==> src/rtl/game_mode_ctrl.sv <==
// game_mode_ctrl - game-mode sequencer MENU -> INGAME -> ENDGAME -> LEADERBOARD -> MENU.
// Runs a round timer on a prescaled game tick, holds ENDGAME for a fixed number of
// ticks, and gates gameplay through ingameOn.
// Optional feature macro: GAME_PAUSE_EN (adds the PAUSED mode driven by keypause).
// Ports:
//   CLOCK_50    in   system clock, posedge
//   resetn      in   async active-low reset
//   userquit    in   return to MENU, highest priority
//   keytobegin  in   start/confirm key (level, edge detected here)
//   keypause    in   pause toggle key (level, edge detected here; unused without GAME_PAUSE_EN)
//   gameOver    in   gameplay end-of-game request (level)
//   mode        out  mode code MENU=0000 INGAME=0011 PAUSED=0100 ENDGAME=0101 LEADERBOARD=1001
//   ingameOn    out  high only in INGAME
//   hex0holder  out  HEX0 digit for the current mode
//   time_left   out  remaining round ticks
//   round_done  out  one-cycle pulse on INGAME -> ENDGAME
//
// state     | meaning
// S_MENU    | idle, waiting for a start key edge
// S_INGAME  | round running, time_left counts down per tick
// S_PAUSED  | round frozen (GAME_PAUSE_EN builds only)
// S_ENDGAME | round over, held for HOLD_TICKS ticks
// S_LEADER  | leaderboard shown, start key edge returns to MENU
module game_mode_ctrl #(
  parameter int TICK_DIV    = 50_000_000,
  parameter int ROUND_TICKS = 60,
  parameter int HOLD_TICKS  = 3,
  parameter int TIME_W      = 8
) (
  input  logic              CLOCK_50,
  input  logic              resetn,
  input  logic              userquit,
  input  logic              keytobegin,
  input  logic              keypause,
  input  logic              gameOver,
  output logic [3:0]        mode,
  output logic              ingameOn,
  output logic [3:0]        hex0holder,
  output logic [TIME_W-1:0] time_left,
  output logic              round_done
);

  localparam int PW = $clog2(TICK_DIV);
  localparam int HW = $clog2(HOLD_TICKS + 1);

  typedef enum logic [2:0] {
    S_MENU    = 3'd0,
    S_INGAME  = 3'd1,
    S_PAUSED  = 3'd2,
    S_ENDGAME = 3'd3,
    S_LEADER  = 3'd4
  } state_t;

  state_t            state, state_nxt;
  logic [PW-1:0]     presc, presc_nxt;
  logic [HW-1:0]     hold, hold_nxt;
  logic [TIME_W-1:0] time_nxt;
  logic              key_q;
  logic              start;
  logic              tick;
  logic              done_nxt;
  logic [3:0]        mode_nxt;
  logic [3:0]        hex_nxt;
  logic              ingame_nxt;

`ifdef GAME_PAUSE_EN
  logic pause_q;
  logic pause_edge;
  assign pause_edge = keypause & ~pause_q;
`else
  logic unused_keypause;
  assign unused_keypause = keypause;
`endif

  assign start = keytobegin & ~key_q;
  // Prescaler only advances in INGAME/ENDGAME, so the tick is qualified by state.
  assign tick  = (presc == PW'(TICK_DIV - 1)) &&
                 ((state == S_INGAME) || (state == S_ENDGAME));

  always_comb begin
    state_nxt = state;
    time_nxt  = time_left;
    hold_nxt  = hold;
    done_nxt  = 1'b0;
    if (userquit) begin
      state_nxt = S_MENU;
      time_nxt  = '0;
      hold_nxt  = '0;
    end else begin
      case (state)
        S_MENU: begin
          if (start) begin
            state_nxt = S_INGAME;
            time_nxt  = TIME_W'(ROUND_TICKS);
          end
        end
        S_INGAME: begin
          if (gameOver) begin
            state_nxt = S_ENDGAME;
            done_nxt  = 1'b1;
          end else if (tick && (time_left <= TIME_W'(1))) begin
            // <= 1 rather than == 1 so the timer can never wrap below zero
            time_nxt  = '0;
            state_nxt = S_ENDGAME;
            done_nxt  = 1'b1;
          end else begin
            if (tick) time_nxt = time_left - TIME_W'(1);
`ifdef GAME_PAUSE_EN
            if (pause_edge) state_nxt = S_PAUSED;
`endif
          end
        end
`ifdef GAME_PAUSE_EN
        S_PAUSED: begin
          if (pause_edge) state_nxt = S_INGAME;
        end
`endif
        S_ENDGAME: begin
          if (tick) begin
            if (hold == HW'(HOLD_TICKS - 1)) begin
              state_nxt = S_LEADER;
              hold_nxt  = '0;
            end else begin
              hold_nxt = hold + HW'(1);
            end
          end
        end
        S_LEADER: begin
          if (start) begin
            state_nxt = S_MENU;
            time_nxt  = '0;
          end
        end
        default: begin
          state_nxt = S_MENU;
          time_nxt  = '0;
          hold_nxt  = '0;
        end
      endcase
    end

    // Every state change restarts the tick phase; PAUSED simply keeps the count.
    if (userquit || (state_nxt != state)) presc_nxt = '0;
    else if ((state == S_INGAME) || (state == S_ENDGAME)) presc_nxt = tick ? '0 : presc + PW'(1);
    else presc_nxt = presc;

    mode_nxt   = 4'b0000;
    hex_nxt    = 4'd0;
    ingame_nxt = 1'b0;
    case (state_nxt)
      S_INGAME:  begin mode_nxt = 4'b0011; hex_nxt = 4'd1; ingame_nxt = 1'b1; end
      S_PAUSED:  begin mode_nxt = 4'b0100; hex_nxt = 4'd3; end
      S_ENDGAME: begin mode_nxt = 4'b0101; hex_nxt = 4'd2; end
      S_LEADER:  begin mode_nxt = 4'b1001; hex_nxt = 4'd4; end
      default:   begin mode_nxt = 4'b0000; hex_nxt = 4'd0; end
    endcase
  end

  always_ff @(posedge CLOCK_50 or negedge resetn) begin
    if (!resetn) begin
      state      <= S_MENU;
      presc      <= '0;
      hold       <= '0;
      key_q      <= 1'b0;
      time_left  <= '0;
      mode       <= 4'b0000;
      ingameOn   <= 1'b0;
      hex0holder <= 4'd0;
      round_done <= 1'b0;
`ifdef GAME_PAUSE_EN
      pause_q    <= 1'b0;
`endif
    end else begin
      state      <= state_nxt;
      presc      <= presc_nxt;
      hold       <= hold_nxt;
      key_q      <= keytobegin;
      time_left  <= time_nxt;
      mode       <= mode_nxt;
      ingameOn   <= ingame_nxt;
      hex0holder <= hex_nxt;
      round_done <= done_nxt;
`ifdef GAME_PAUSE_EN
      pause_q    <= keypause;
`endif
    end
  end

endmodule
==> config.mk <==
export PLATFORM = asap7
export DESIGN_NAME = game_mode_ctrl
export DESIGN_NICKNAME = d
export VERILOG_FILES = /design/src/rtl/game_mode_ctrl.sv
export SDC_FILE = /design/constraint.sdc
export NUM_CORES = 1
export LEC_CHECK = 0
export ABC_AREA = 0
export BUFFER_PORTS_ARGS = -buffer_cell BUFx4_ASAP7_75t_R
export CAP_MARGIN = 15
export CORE_UTILIZATION = 45
export CORNER = TC
export DETAILED_ROUTE_END_ITERATION = 10
export PLACE_DENSITY_LB_ADDON = 0.05
export SLEW_MARGIN = 20
export SYNTH_ARGS = -nofsm -noshare
export SYNTH_HDL_FRONTEND = slang
export SYNTH_SLANG_ARGS = --single-unit
==> constraint.sdc <==
# times in ps, capacitances in fF
create_clock -name CLOCK_50 -period 430 [get_ports CLOCK_50]
set_input_delay 21.5 -clock CLOCK_50 [delete_from_list [all_inputs] [get_ports CLOCK_50]]
set_output_delay 21.5 -clock CLOCK_50 [all_outputs]
set_load 1 [all_outputs]
==> asap7_excerpts/config.mk <==
# Excerpt of asap7/config.mk
# The design's config.mk overrides what is set with ?=.
export DONT_USE_CELLS          = *x1p*_ASAP7* *xp*_ASAP7*
export DONT_USE_CELLS          += SDF* ICG*
export MIN_ROUTING_LAYER       ?= M2
export MIN_CLK_ROUTING_LAYER   ?= M4
export MAX_ROUTING_LAYER       ?= M7
==> asap7_excerpts/tech.lef <==
# Excerpt of asap7/lef/asap7_tech_1x_201209.lef
LAYER M1
  TYPE ROUTING ;
  DIRECTION VERTICAL ;
  PITCH 0.036 ;
  WIDTH 0.018 ;
END M1
LAYER M2
  TYPE ROUTING ;
  DIRECTION HORIZONTAL ;
  WIDTH 0.018 ;
  PITCH 0.045 0.036 ;
END M2
LAYER M3
  TYPE ROUTING ;
  DIRECTION VERTICAL ;
  PITCH 0.036 ;
  WIDTH 0.018 ;
END M3
LAYER M4
  TYPE ROUTING ;
  DIRECTION HORIZONTAL ;
  PITCH 0.048 ;
  WIDTH 0.024 ;
END M4
LAYER M5
  TYPE ROUTING ;
  DIRECTION VERTICAL ;
  PITCH 0.048 ;
  WIDTH 0.024 ;
END M5
LAYER M6
  TYPE ROUTING ;
  DIRECTION HORIZONTAL ;
  PITCH 0.064 ;
  WIDTH 0.032 ;
END M6
LAYER M7
  TYPE ROUTING ;
  DIRECTION VERTICAL ;
  PITCH 0.064 ;
  WIDTH 0.032 ;
  TYPE ROUTING ;
  DIRECTION VERTICAL ;
END M7
# Excerpt of asap7/lef/asap7sc7p5t_28_R_1x_220121a.lef
SITE asap7sc7p5t
  CLASS CORE ;
  SIZE 0.054 BY 0.270 ;
END asap7sc7p5t
==> asap7_excerpts/setRC.tcl <==
# Excerpt of asap7/setRC.tcl
# kohm/um and fF/um, for estimates until the routed wires are extracted.
set_layer_rc -layer M2 -resistance 4.62311E-02 -capacitance 1.84542E-01
set_layer_rc -layer M3 -resistance 3.63251E-02 -capacitance 1.53955E-01
set_layer_rc -layer M4 -resistance 2.03083E-02 -capacitance 1.89434E-01
set_layer_rc -layer M5 -resistance 1.93005E-02 -capacitance 1.71593E-01
set_layer_rc -layer M6 -resistance 1.18619E-02 -capacitance 1.76146E-01
set_layer_rc -layer M7 -resistance 1.25311E-02 -capacitance 1.47030E-01
set_wire_rc -signal -resistance 3.23151E-02 -capacitance 1.73323E-01
set_wire_rc -clock -resistance 5.13971E-02 -capacitance 1.44549E-01
==> asap7_excerpts/cells.lib <==
/* An excerpt, not the whole library; the values are those that the flow read. It holds, for a
   selection of cell families, the type with the most total area after synthesis of run 1. Some
   cells of the worst setup path after synthesis of run 1 are included. Delay tables are given for
   some arcs of that path, cut to the rows and columns near its slews and loads. Of an arc's
   conditions, only those that set its delay on the path are kept. All files have the units and
   conditions of the first. Everything else is left out. */
/* asap7/lib/NLDM/asap7sc7p5t_AO_RVT_TT_nldm_211120.lib.gz */
library (asap7sc7p5t_AO_RVT_TT_nldm_211120) {
  delay_model : table_lookup;
  capacitive_load_unit (1,ff);
  leakage_power_unit : "1pW";
  time_unit : "1ps";
  voltage_unit : "1V";
  input_threshold_pct_fall : 50;
  input_threshold_pct_rise : 50;
  nom_temperature : 25;
  nom_voltage : 0.7;
  output_threshold_pct_fall : 50;
  output_threshold_pct_rise : 50;
  slew_lower_threshold_pct_fall : 10;
  slew_lower_threshold_pct_rise : 10;
  slew_upper_threshold_pct_fall : 90;
  slew_upper_threshold_pct_rise : 90;
  operating_conditions (PVT_0P7V_25C) {
    process : 1;
    temperature : 25;
    voltage : 0.7;
  }
  cell (AO21x1_ASAP7_75t_R) {
    area : 0.08748;
    leakage_power () {
      value : 121.333;
    }
    pin (Y) {
      direction : output;
      function : "(A1 * A2) + (B)";
    }
    pin (A1) {
      direction : input;
      capacitance : 0.556025;
      rise_capacitance : 0.556025;
      fall_capacitance : 0.547479;
    }
    pin (A2) {
      direction : input;
      capacitance : 0.57002;
      rise_capacitance : 0.57002;
      fall_capacitance : 0.56961;
    }
    pin (B) {
      direction : input;
      capacitance : 0.570737;
      rise_capacitance : 0.56451;
      fall_capacitance : 0.570737;
    }
  }
}
/* asap7/lib/NLDM/asap7sc7p5t_INVBUF_RVT_TT_nldm_220122.lib.gz */
library (asap7sc7p5t_INVBUF_RVT_TT_nldm_211120) {
  cell (INVx1_ASAP7_75t_R) {
    area : 0.04374;
    leakage_power () {
      value : 51.1588;
    }
    pin (Y) {
      direction : output;
      function : "!A";
    }
    pin (A) {
      direction : input;
      capacitance : 0.619928;
      rise_capacitance : 0.619928;
      fall_capacitance : 0.619647;
    }
  }
}
/* asap7/lib/NLDM/asap7sc7p5t_SEQ_RVT_TT_nldm_220123.lib */
library (asap7sc7p5t_SEQ_RVT_TT_nldm_220123) {
  lu_table_template (delay_template_7x7) {
    variable_1 : input_net_transition;
    variable_2 : total_output_net_capacitance;
  }
  cell (DFFASRHQNx1_ASAP7_75t_R) {
    area : 0.37908;
    leakage_power () {
      value : 288.555;
    }
    pin (QN) {
      direction : output;
      function : "IQN";
      timing () {
        related_pin : "CLK";
        timing_sense : non_unate;
        timing_type : rising_edge;
        cell_fall (delay_template_7x7) {
          index_1 ("5, 10");
          index_2 ("2.88, 5.76");
          values ( \
            "67.2161, 80.6453", \
            "68.9454, 82.3745" \
          );
        }
      }
    }
    pin (CLK) {
      direction : input;
      capacitance : 0.462899;
      rise_capacitance : 0.462899;
      fall_capacitance : 0.461096;
    }
    pin (D) {
      direction : input;
      capacitance : 0.561679;
      rise_capacitance : 0.561679;
      fall_capacitance : 0.558755;
    }
    pin (RESETN) {
      direction : input;
      capacitance : 0.73979;
      rise_capacitance : 0.73979;
      fall_capacitance : 0.737324;
    }
    pin (SETN) {
      direction : input;
      capacitance : 1.07945;
      rise_capacitance : 1.07724;
      fall_capacitance : 1.07945;
    }
    ff (IQN,IQNN) {
      clear : "!SETN";
      clocked_on : "CLK";
      next_state : "!D";
      preset : "!RESETN";
    }
  }
}
/* asap7/lib/NLDM/asap7sc7p5t_SIMPLE_RVT_TT_nldm_211120.lib.gz */
library (asap7sc7p5t_SIMPLE_RVT_TT_nldm_211120) {
  lu_table_template (delay_template_7x7_x1) {
    variable_1 : input_net_transition;
    variable_2 : total_output_net_capacitance;
  }
  cell (AND3x1_ASAP7_75t_R) {
    area : 0.08748;
    pin (Y) {
      direction : output;
      function : "(A * B * C)";
      timing () {
        related_pin : "C";
        timing_sense : positive_unate;
        timing_type : combinational;
        cell_rise (delay_template_7x7_x1) {
          index_1 ("5, 10");
          index_2 ("0.72, 1.44, 2.88");
          values ( \
            "23.3016, 27.0503, 33.5195", \
            "24.2844, 28.0267, 34.4878" \
          );
        }
      }
    }
    pin (A) {
      direction : input;
      capacitance : 0.589755;
      rise_capacitance : 0.589102;
      fall_capacitance : 0.589755;
    }
    pin (B) {
      direction : input;
      capacitance : 0.553015;
      rise_capacitance : 0.553015;
      fall_capacitance : 0.541101;
    }
    pin (C) {
      direction : input;
      capacitance : 0.55229;
      rise_capacitance : 0.55229;
      fall_capacitance : 0.539277;
    }
  }
  cell (NAND2x1_ASAP7_75t_R) {
    area : 0.08748;
    leakage_power () {
      value : 91.2355;
    }
    pin (Y) {
      direction : output;
      function : "(!A) + (!B)";
    }
    pin (A) {
      direction : input;
      capacitance : 0.990183;
      rise_capacitance : 0.990183;
      fall_capacitance : 0.953971;
    }
    pin (B) {
      direction : input;
      capacitance : 0.990331;
      rise_capacitance : 0.988843;
      fall_capacitance : 0.990331;
    }
  }
  cell (OR3x1_ASAP7_75t_R) {
    area : 0.08748;
    leakage_power () {
      value : 98.7865;
    }
    pin (Y) {
      direction : output;
      function : "(A) + (B) + (C)";
      timing () {
        related_pin : "C";
        timing_sense : positive_unate;
        timing_type : combinational;
        cell_fall (delay_template_7x7_x1) {
          index_1 ("20, 40");
          index_2 ("0.72, 1.44");
          values ( \
            "31.1625, 34.7543", \
            "34.8504, 38.4776" \
          );
        }
      }
    }
    pin (A) {
      direction : input;
      capacitance : 0.591509;
      rise_capacitance : 0.591509;
      fall_capacitance : 0.589412;
    }
    pin (B) {
      direction : input;
      capacitance : 0.553062;
      rise_capacitance : 0.541743;
      fall_capacitance : 0.553062;
    }
    pin (C) {
      direction : input;
      capacitance : 0.553348;
      rise_capacitance : 0.540973;
      fall_capacitance : 0.553348;
    }
  }
  cell (XOR2x2_ASAP7_75t_R) {
    area : 0.16038;
    pin (Y) {
      direction : output;
      function : "(A * !B) + (!A * B)";
      timing () {
        related_pin : "B";
        timing_sense : negative_unate;
        timing_type : combinational;
        when : "A";
        cell_rise (delay_template_7x7_x1) {
          index_1 ("10, 20");
          index_2 ("1.44, 2.88");
          values ( \
            "34.2749, 38.0655", \
            "37.7394, 41.5295" \
          );
        }
      }
    }
    pin (A) {
      direction : input;
      capacitance : 0.920837;
      rise_capacitance : 0.839147;
      fall_capacitance : 0.920837;
    }
    pin (B) {
      direction : input;
      capacitance : 0.972031;
      rise_capacitance : 0.972031;
      fall_capacitance : 0.964337;
    }
  }
}
* Use of the excerpt's cells after synthesis of run 1
Cells by type:
- DFFASRHQNx1 | count 43, area of all instances 16.300 µm²
- OR3x1 | count 22, area of all instances 1.925 µm²
- INVx1 | count 36, area of all instances 1.575 µm²
- AO21x1 | count 17, area of all instances 1.487 µm²
- NAND2x1 | count 17, area of all instances 1.487 µm²
- AND3x1 | count 13, area of all instances 1.137 µm²
- XOR2x2 | count 6, area of all instances 0.962 µm²
- other types (26) | count 118, area of all instances 12.947 µm²
- all cells | count 272, area of all instances 37.821 µm²

* Worst setup path after synthesis of run 1, arc by arc
Ideal clock, no wire load.
Start of the path: kind register -> register, launch clock arrival 0.0 ps
Arc by arc:
- DFFASRHQNx1 | pins CLK -> QN, transitions rise -> fall, input slew 0.0 ps, load 3.03 fF, cell delay 66.2 ps, output arrival 66.2 ps
- OR5x1 | pins C -> Y, transitions fall -> fall, input slew 39.1 ps, load 1.12 fF, cell delay 52.4 ps, output arrival 118.6 ps
- OR4x1 | pins D -> Y, transitions fall -> fall, input slew 19.4 ps, load 4.72 fF, cell delay 57.2 ps, output arrival 175.8 ps
- OR3x1 | pins B -> Y, transitions fall -> fall, input slew 40.4 ps, load 4.57 fF, cell delay 51.2 ps, output arrival 227.0 ps
- OR5x1 | pins E -> Y, transitions fall -> fall, input slew 37.2 ps, load 1.52 fF, cell delay 56.1 ps, output arrival 283.1 ps
- OR3x1 | pins C -> Y, transitions fall -> fall, input slew 22.4 ps, load 0.96 fF, cell delay 32.8 ps, output arrival 315.9 ps
- XOR2x2 | pins B -> Y, transitions fall -> rise, input slew 14.0 ps, load 0.55 fF, cell delay 33.3 ps, output arrival 349.2 ps
- AND3x1 | pins C -> Y, transitions rise -> rise, input slew 9.0 ps, load 0.56 fF, cell delay 23.3 ps, output arrival 372.5 ps
End of the path: arrival 372.5 ps, data required time 409.2 ps, path slack 36.7 ps

==> results of run 1 <==
[where the power goes]
part | total [µW] | internal, µW | switching, µW
registers | 79.1 | 74.2 | 4.86
clock network | 63.7 | 25.0 | 38.7
logic | 55.8 | 27.5 | 28.2
total | 199 | 127 | 71.8
[timing repair]
item                                   in CTS  in global routing
gates resized for setup                     0                  0
setup buffers                               0                  0
endpoints found under the hold margin      45                  0
hold buffers                                6                  0
[per-layer routing]
metal  GRT usage (%)  up-vias  part of all wire [%]
M2              15.3     1472                    41
M1                 -     1051                     -
M3              14.3       98                    51
M4              2.01       18                   6.6
M5              1.42        0                   1.8
M6                 0        0                     0
M7                 0        -                     0
[path summary, 6_finish.rpt]
kind / cells after the start / endpoint / startpoint / slack [ps]
setup / recovery: 8 / presc[11]$_DFFE_PN0P_ / presc[21]$_DFFE_PN0P_ / 27
hold / removal: 4 / state[2]$_DFF_PN0_ / userquit / 7
setup reg to reg: 8 / presc[11]$_DFFE_PN0P_ / presc[21]$_DFFE_PN0P_ / 27
hold reg to reg: 2 / presc[0]$_DFFE_PN0P_ / presc[0]$_DFFE_PN0P_ / 72
max in group asynchronous: 3 / presc[6]$_DFFE_PN0P_ / resetn / 355
min in group asynchronous: 3 / key_q$_DFF_PN0_ / resetn / 34
[kinds of logic after synthesis]
family	Yosys count
other	2
AOI/OAI and AO/OA	50
DFF	43
xor gates and xnor gates	12
and+or+nand+nor	117
buffers and inverters	48
[through the flow]
step           utilization (%)  cells  hold WS (ps)
2_1_floorplan                -    314         0.337
3_3_place_gp              53.6    398          35.0
3_5_place_dp              53.6    398          35.0
4_1_cts                   55.0    412          5.46
5_1_grt                   55.0    412          4.95
6_report                  55.0    412          7.17
[worst min-delay path, delay by kind of cell]
family / cells / cell delay, ps
buffers and inverters: 2 / 36
and+or+nand+nor: 1 / 17
AOI/OAI and AO/OA: 1 / 9
[flip-flops by register name, indices dropped and copies added (netlist names)]
signal and count:
presc 26, state 3, ingameOn 1, round_done 1, hold 2, time_left 8, key_q 1, mode 1
[layout by cell type (no fill, tap or decap), drive strengths merged, types with 2 or more instances in the layout]
master / n
AND2: 15
AND3: 22
AND4: 11
AO21: 17
AO22: 4
AO32: 5
AOI21: 2
BUF: 43
DFFASRHQN: 43
INV: 37
NAND2: 17
NOR2: 3
OA21: 10
OA211: 3
OAI21: 5
OR2: 6
OR3: 22
OR4: 15
OR5: 4
TIEHI: 43
XNOR2: 6
XOR2: 6
[layout make-up]
type	instances	area (µm²)	area share (%)
clock buffer	7	0.642	1.43
inverter	36	1.57	3.52
tap	66	1.92	4.30
tie	44	1.92	4.30
clock inverter	1	0.0875	0.196
sequential	43	16.3	36.5
timing repair buffer	36	3.43	7.66
multi-input combinational	179	18.8	42.1
==> run summary, run 1 <==
Sequential fraction of the synthesis area -> 43.1%
FP Rows -> 33
Crit. End Element -> register
Setup Skew -> 6.58 ps
Post-Synthesis Cells -> 272
Final count of hold timing violations -> 0
Seq cells post-synth -> 43
Static Leak -> 0.0335 µW
Die width -> 11.2 µm
Worst setup margin -> 27.4 ps
CP dominant cell by count -> OR4x1
Starting density of the core -> 46.5%
Synth cell types -> 33
DRC viols -> 0
Main combinational cell family by area after synthesis -> simple AND/OR/NAND/NOR gates
Placed cell area -> 43.6 µm²
Critical path class -> reg -> reg
CP peak stage delay -> 81 ps
Htree depth -> 2
CTS tree -> done
Post-route antenna net violation count -> 0
Starting DRT DRC Count -> 84
WL M3 -> 335 µm
Most frequent cell after synthesis -> DFFASRHQNx1
Synth Flop Type -> DFFASRHQNx1
GP Congestion -> 0.543
Clock buffer depth -> 2
Worst Path Buf+Inv -> 1
CP Data Arrival Time -> 456 ps
Layout cell share with drive strength beyond 1 -> 29.5%
Routed WL -> 662 µm
Tmin final -> 403 ps
Final Setup Violations -> 0
Startpoint type of the worst setup path -> register
Cell family with most CP delay -> simple AND/OR/NAND/NOR gates
Pre-CTS setup slack -> 34.6 ps
Max-slew violations -> 0
Maxcap violations -> 0
WL per Instance -> 1.61 µm
Simple-gate share of the synthesized area -> 30.1%
HP Class -> in -> reg
Area grow syn2layout -> 18.2%
Pwr dens -> 4440 nW/µm²
Die height -> 11.2 µm
Setup TNS -> 0 ps
Crit path max fanout -> 11
DR vias/cell -> 6.41
Filler instances -> 456
Syn Area/Cell -> 0.139 µm²
Post-synth top area cell -> DFFASRHQNx1
Final HPWL DP -> 495 µm
Crit path required time -> 484 ps
Pwr Total -> 199 µW
Status -> finished, final reports clean
CTS buffer count -> 5
Nets -> 351
XOR/XNOR share of the synthesized area -> 5.09%
M2 WL -> 269 µm
Total congestion overflow -> 0
Synth area leaders -> DFFASRHQNx1, OR3x1, INVx1
M4 Wirelength -> 44 µm
Global Route Usage Sum -> 6.80%
Synth cell count leaders -> DFFASRHQNx1, INVx1, OR3x1
Critical path, cell by cell -> OR4x1, OR4x1, OR3x1, OR4x2, AO21x1, OA211x2, BUFx6f, AND2x4
I/O pin count -> 24
Clock Root Buffer -> BUFx2
Die area -> 125 µm²
Post-synthesis adder-cell area fraction -> 0%
CP max stage cell -> DFFASRHQNx1
Clk sink count -> 43
Port Buffers -> 21
Yosys warnings -> 1
RSZ-0062 raised after global routing -> no
Via count -> 2639
CORE AREA -> 81.3 µm²
Max_slew headroom -> 41.7%
Final period util -> 93.6%
Antenna Cells -> 0
Post-Syn Area -> 37.8 µm²
Compound-Gate Fraction of Synth Area -> 14.6%
Vias in the first global route -> 2438
Global-route wire length before repair -> 1.10 mm
Ys async rst share -> 100%
Clock latency at the later pin of the worst-skew pair -> 55 ps
Reg clk slew, reported paths -> 42 ps
Post-route cell area -> 44.7 µm²
Largest net degree at the start of global routing -> 44
Slew @ Worst Pin -> 187 ps
First drt pass iteration count -> 4
Peak supply drop -> 0.00150 V
Top-area cell type share of the netlist area -> 43.1%
Max Freq -> 2480 MHz
Power figures use the tool's default switching activity.
==> run 2: changes to the inputs <==
Settings changed: CAP_MARGIN 15 to 10, SETUP_SLACK_MARGIN set to 15.0.
Clock period 430 ps to 500 ps, I/O delays scaled along.
==> run summary, run 2 (synthesized netlist as in run 1, its figures left out) <==
CTS buffer count -> 5 (unchanged)
Crit path required time -> 552 ps (+68 ps)
Max Freq -> 2240 MHz (-9.9%)
Setup Skew -> 7.48 ps (+0.906 ps)
Tmin final -> 447 ps (+44.5 ps)
Peak supply drop -> 0.00134 V (-10%)
Clock buffer depth -> 2 (unchanged)
Largest register by flop count -> presc
Die area -> 125 µm² (unchanged)
Filler instances -> 479 (+5.0%)
Port Buffers -> 21 (unchanged)
Final HPWL DP -> 491 µm (-0.99%)
Largest net degree at the start of global routing -> 27 (-39%)
HP Class -> in -> async
Final Setup Violations -> 0 (unchanged)
M4 Wirelength -> 43 µm (-2.3%)
Pwr dens -> 3960 nW/µm² (-11%)
Max_slew headroom -> 74.3% (+33 points)
Reg clk slew, reported paths -> 43 ps (about the same)
Maxcap violations -> 0 (unchanged)
First drt pass iteration count -> 3 (-1)
Final period util -> 89.4% (-4.2 points)
Routed WL -> 690 µm (+4.2%)
Critical path, cell by cell -> OR4x1, OR4x1, OR3x1, OR4x2, AO21x1, OA211x2, BUFx3, AND2x4
Crit path max fanout -> 13 (+2)
FP Rows -> 33 (unchanged)
WL per Instance -> 1.70 µm (+6.0%)
Sequential power share -> 39.1% (-0.7 points)
Hold_ws -> 2.75 ps (-4.42 ps)
Area grow syn2layout -> 16.7%
Reg2Reg Setup Slack -> 53 ps (+26 ps)
Critical path class -> reg -> reg
CP dominant cell by count -> OR4x1
Worst Path Buf+Inv -> 1 (unchanged)
Most frequent cells in the layout -> DFFASRHQNx1, TIEHIx1, INVx1
WL M3 -> 351 µm (+4.8%)
Via count -> 2692 (+2.0%)
CTS tree -> done
Starting density of the core -> 46.5% (unchanged)
Sw Pwr -> 62.0 µW (-14%)
CP peak stage delay -> 87 ps (+7 ps)
Global-route wire length before repair -> 1.16 mm (+4.9%)
Status -> finished, final reports clean
Final count of hold timing violations -> 0 (unchanged)
Post-route antenna net violation count -> 0 (unchanged)
Startpoint type of the worst setup path -> register
Part of the power in the clock network -> 34.2% (+2.1 points)
Antenna Cells -> 0 (unchanged)
Crit. End Element -> register
Slew @ Worst Pin -> 82.3 ps (-104 ps)
Clk sink count -> 43 (unchanged)
Non-Filler Instances -> 405 (-1.7%)
Starting DRT DRC Count -> 60 (-29%)
Pwr Total -> 175 µW (-12%)
GP Congestion -> 0.534 (-1.6%)
M2 WL -> 282 µm (+4.8%)
Max-slew violations -> 0 (unchanged)
RSZ-0062 raised after global routing -> no
Placed cell area -> 42.9 µm² (-1.5%)
CP max stage cell -> DFFASRHQNx1
Clock latency at the later pin of the worst-skew pair -> 56 ps (about the same)
Clock Root Buffer -> BUFx2
Vias in the first global route -> 2487 (+2.0%)
Setup TNS -> 0 ps (unchanged)
DR vias/cell -> 6.65 (+3.8%)
Die height -> 11.2 µm (unchanged)
Layout cell share with drive strength beyond 1 -> 28.0% (-1.5 points)
Global Route Usage Sum -> 7.09% (+0.29 points)
Top Registers -> presc (26), time_left (8), state (3)
Total congestion overflow -> 0 (unchanged)
CP Data Arrival Time -> 499 ps (+43 ps)
Placed Cells -> 391 (-1.8%)
Nets -> 344 (-2.0%)
Switching Share -> 35.5% (-0.66 points)
Static Leak -> 0.0322 µW (-3.8%)
Htree depth -> 2 (unchanged)
P_int -> 113 µW (-11%)
CORE AREA -> 81.3 µm² (unchanged)
Comb pwr share -> 26.7% (-1.4 points)
Post-route cell area -> 44.1 µm² (-1.3%)
I/O pin count -> 24 (unchanged)
Number of gates resized after cts -> 0 (unchanged)
Max FFs per register -> 26 (unchanged)
DRC viols -> 0 (unchanged)
Total setup buffers inserted after CTS -> 0 (unchanged)
Hold-fix buffers, CTS -> 6 (unchanged)
Die width -> 11.2 µm (unchanged)
Cell family with most CP delay -> simple AND/OR/NAND/NOR gates
run 2: cell types whose count changed in the layout (fill, tap and decap cells not counted), sizes merged:
cell / change
BUF: -7
run 2: layout make-up:
class	instances	area, µm²	share of cell area [%]
tie cells	44	1.92	4.36
flip-flops and latches	43	16.3	36.9
multi-input cells	179	18.8	42.7
inverters	36	1.57	3.57
repair buffers	29	2.76	6.24
well taps	66	1.92	4.36
clock inverters	1	0.0729	0.165
clock buffers	7	0.744	1.68
run 2: worst reg2reg max path, stage by stage (launching register included):
cell and delay (ps):
DFFASRHQNx1 87, OR4x1 48, OR4x1 40, OR3x1 45
OR4x2 62, AO21x1 32, OA211x2 58, BUFx3 42
AND2x4 30
run 2: worst paths after layout:
path,start,end,cells past startpoint
worst max-delay path,presc[20]$_DFFE_PN0P_,presc[2]$_DFFE_PN0P_,8
worst min-delay path,resetn,presc[23]$_DFFE_PN0P_,3
worst max register to register,presc[20]$_DFFE_PN0P_,presc[2]$_DFFE_PN0P_,8
worst min register to register,presc[2]$_DFFE_PN0P_,presc[3]$_DFFE_PN0P_,2
max in group asynchronous,resetn,time_left[7]$_DFFE_PN0P_,4
min in group CLOCK_50,keytobegin,key_q$_DFF_PN0_,3
run 2: power by group through the flow:
stage / registers (µW) / logic, µW / clock network [µW]
detailed placement: 70.5 / 46.1 / 0
global placement: 70.6 / 45.9 / 0
global route: 68.6 / 49.6 / 63.7
CTS: 68.3 / 47.0 / 60.8
finish: 68.3 / 46.8 / 59.7
floorplan: 70.0 / 35.5 / 0
run 2: per-layer routing:
metal | GRT usage (%) | share of wire (%) | vias to the layer above
M1 | - | - | 1037
M2 | 16.5 | 41 | 1531
M3 | 14.6 | 51 | 107
M4 | 1.88 | 6.2 | 17
M5 | 1.42 | 1.7 | 0
M6 | 0 | 0 | 0
M7 | 0 | 0 | -
run 2: metrics by stage:
stage                     setup slack (ps)  util, %
after floorplan                        107        -
after global placement                61.6     52.7
after detailed placement              59.2     52.7
after CTS                             51.6     54.3
after global routing                  38.7     54.3
final                                 52.9     54.3
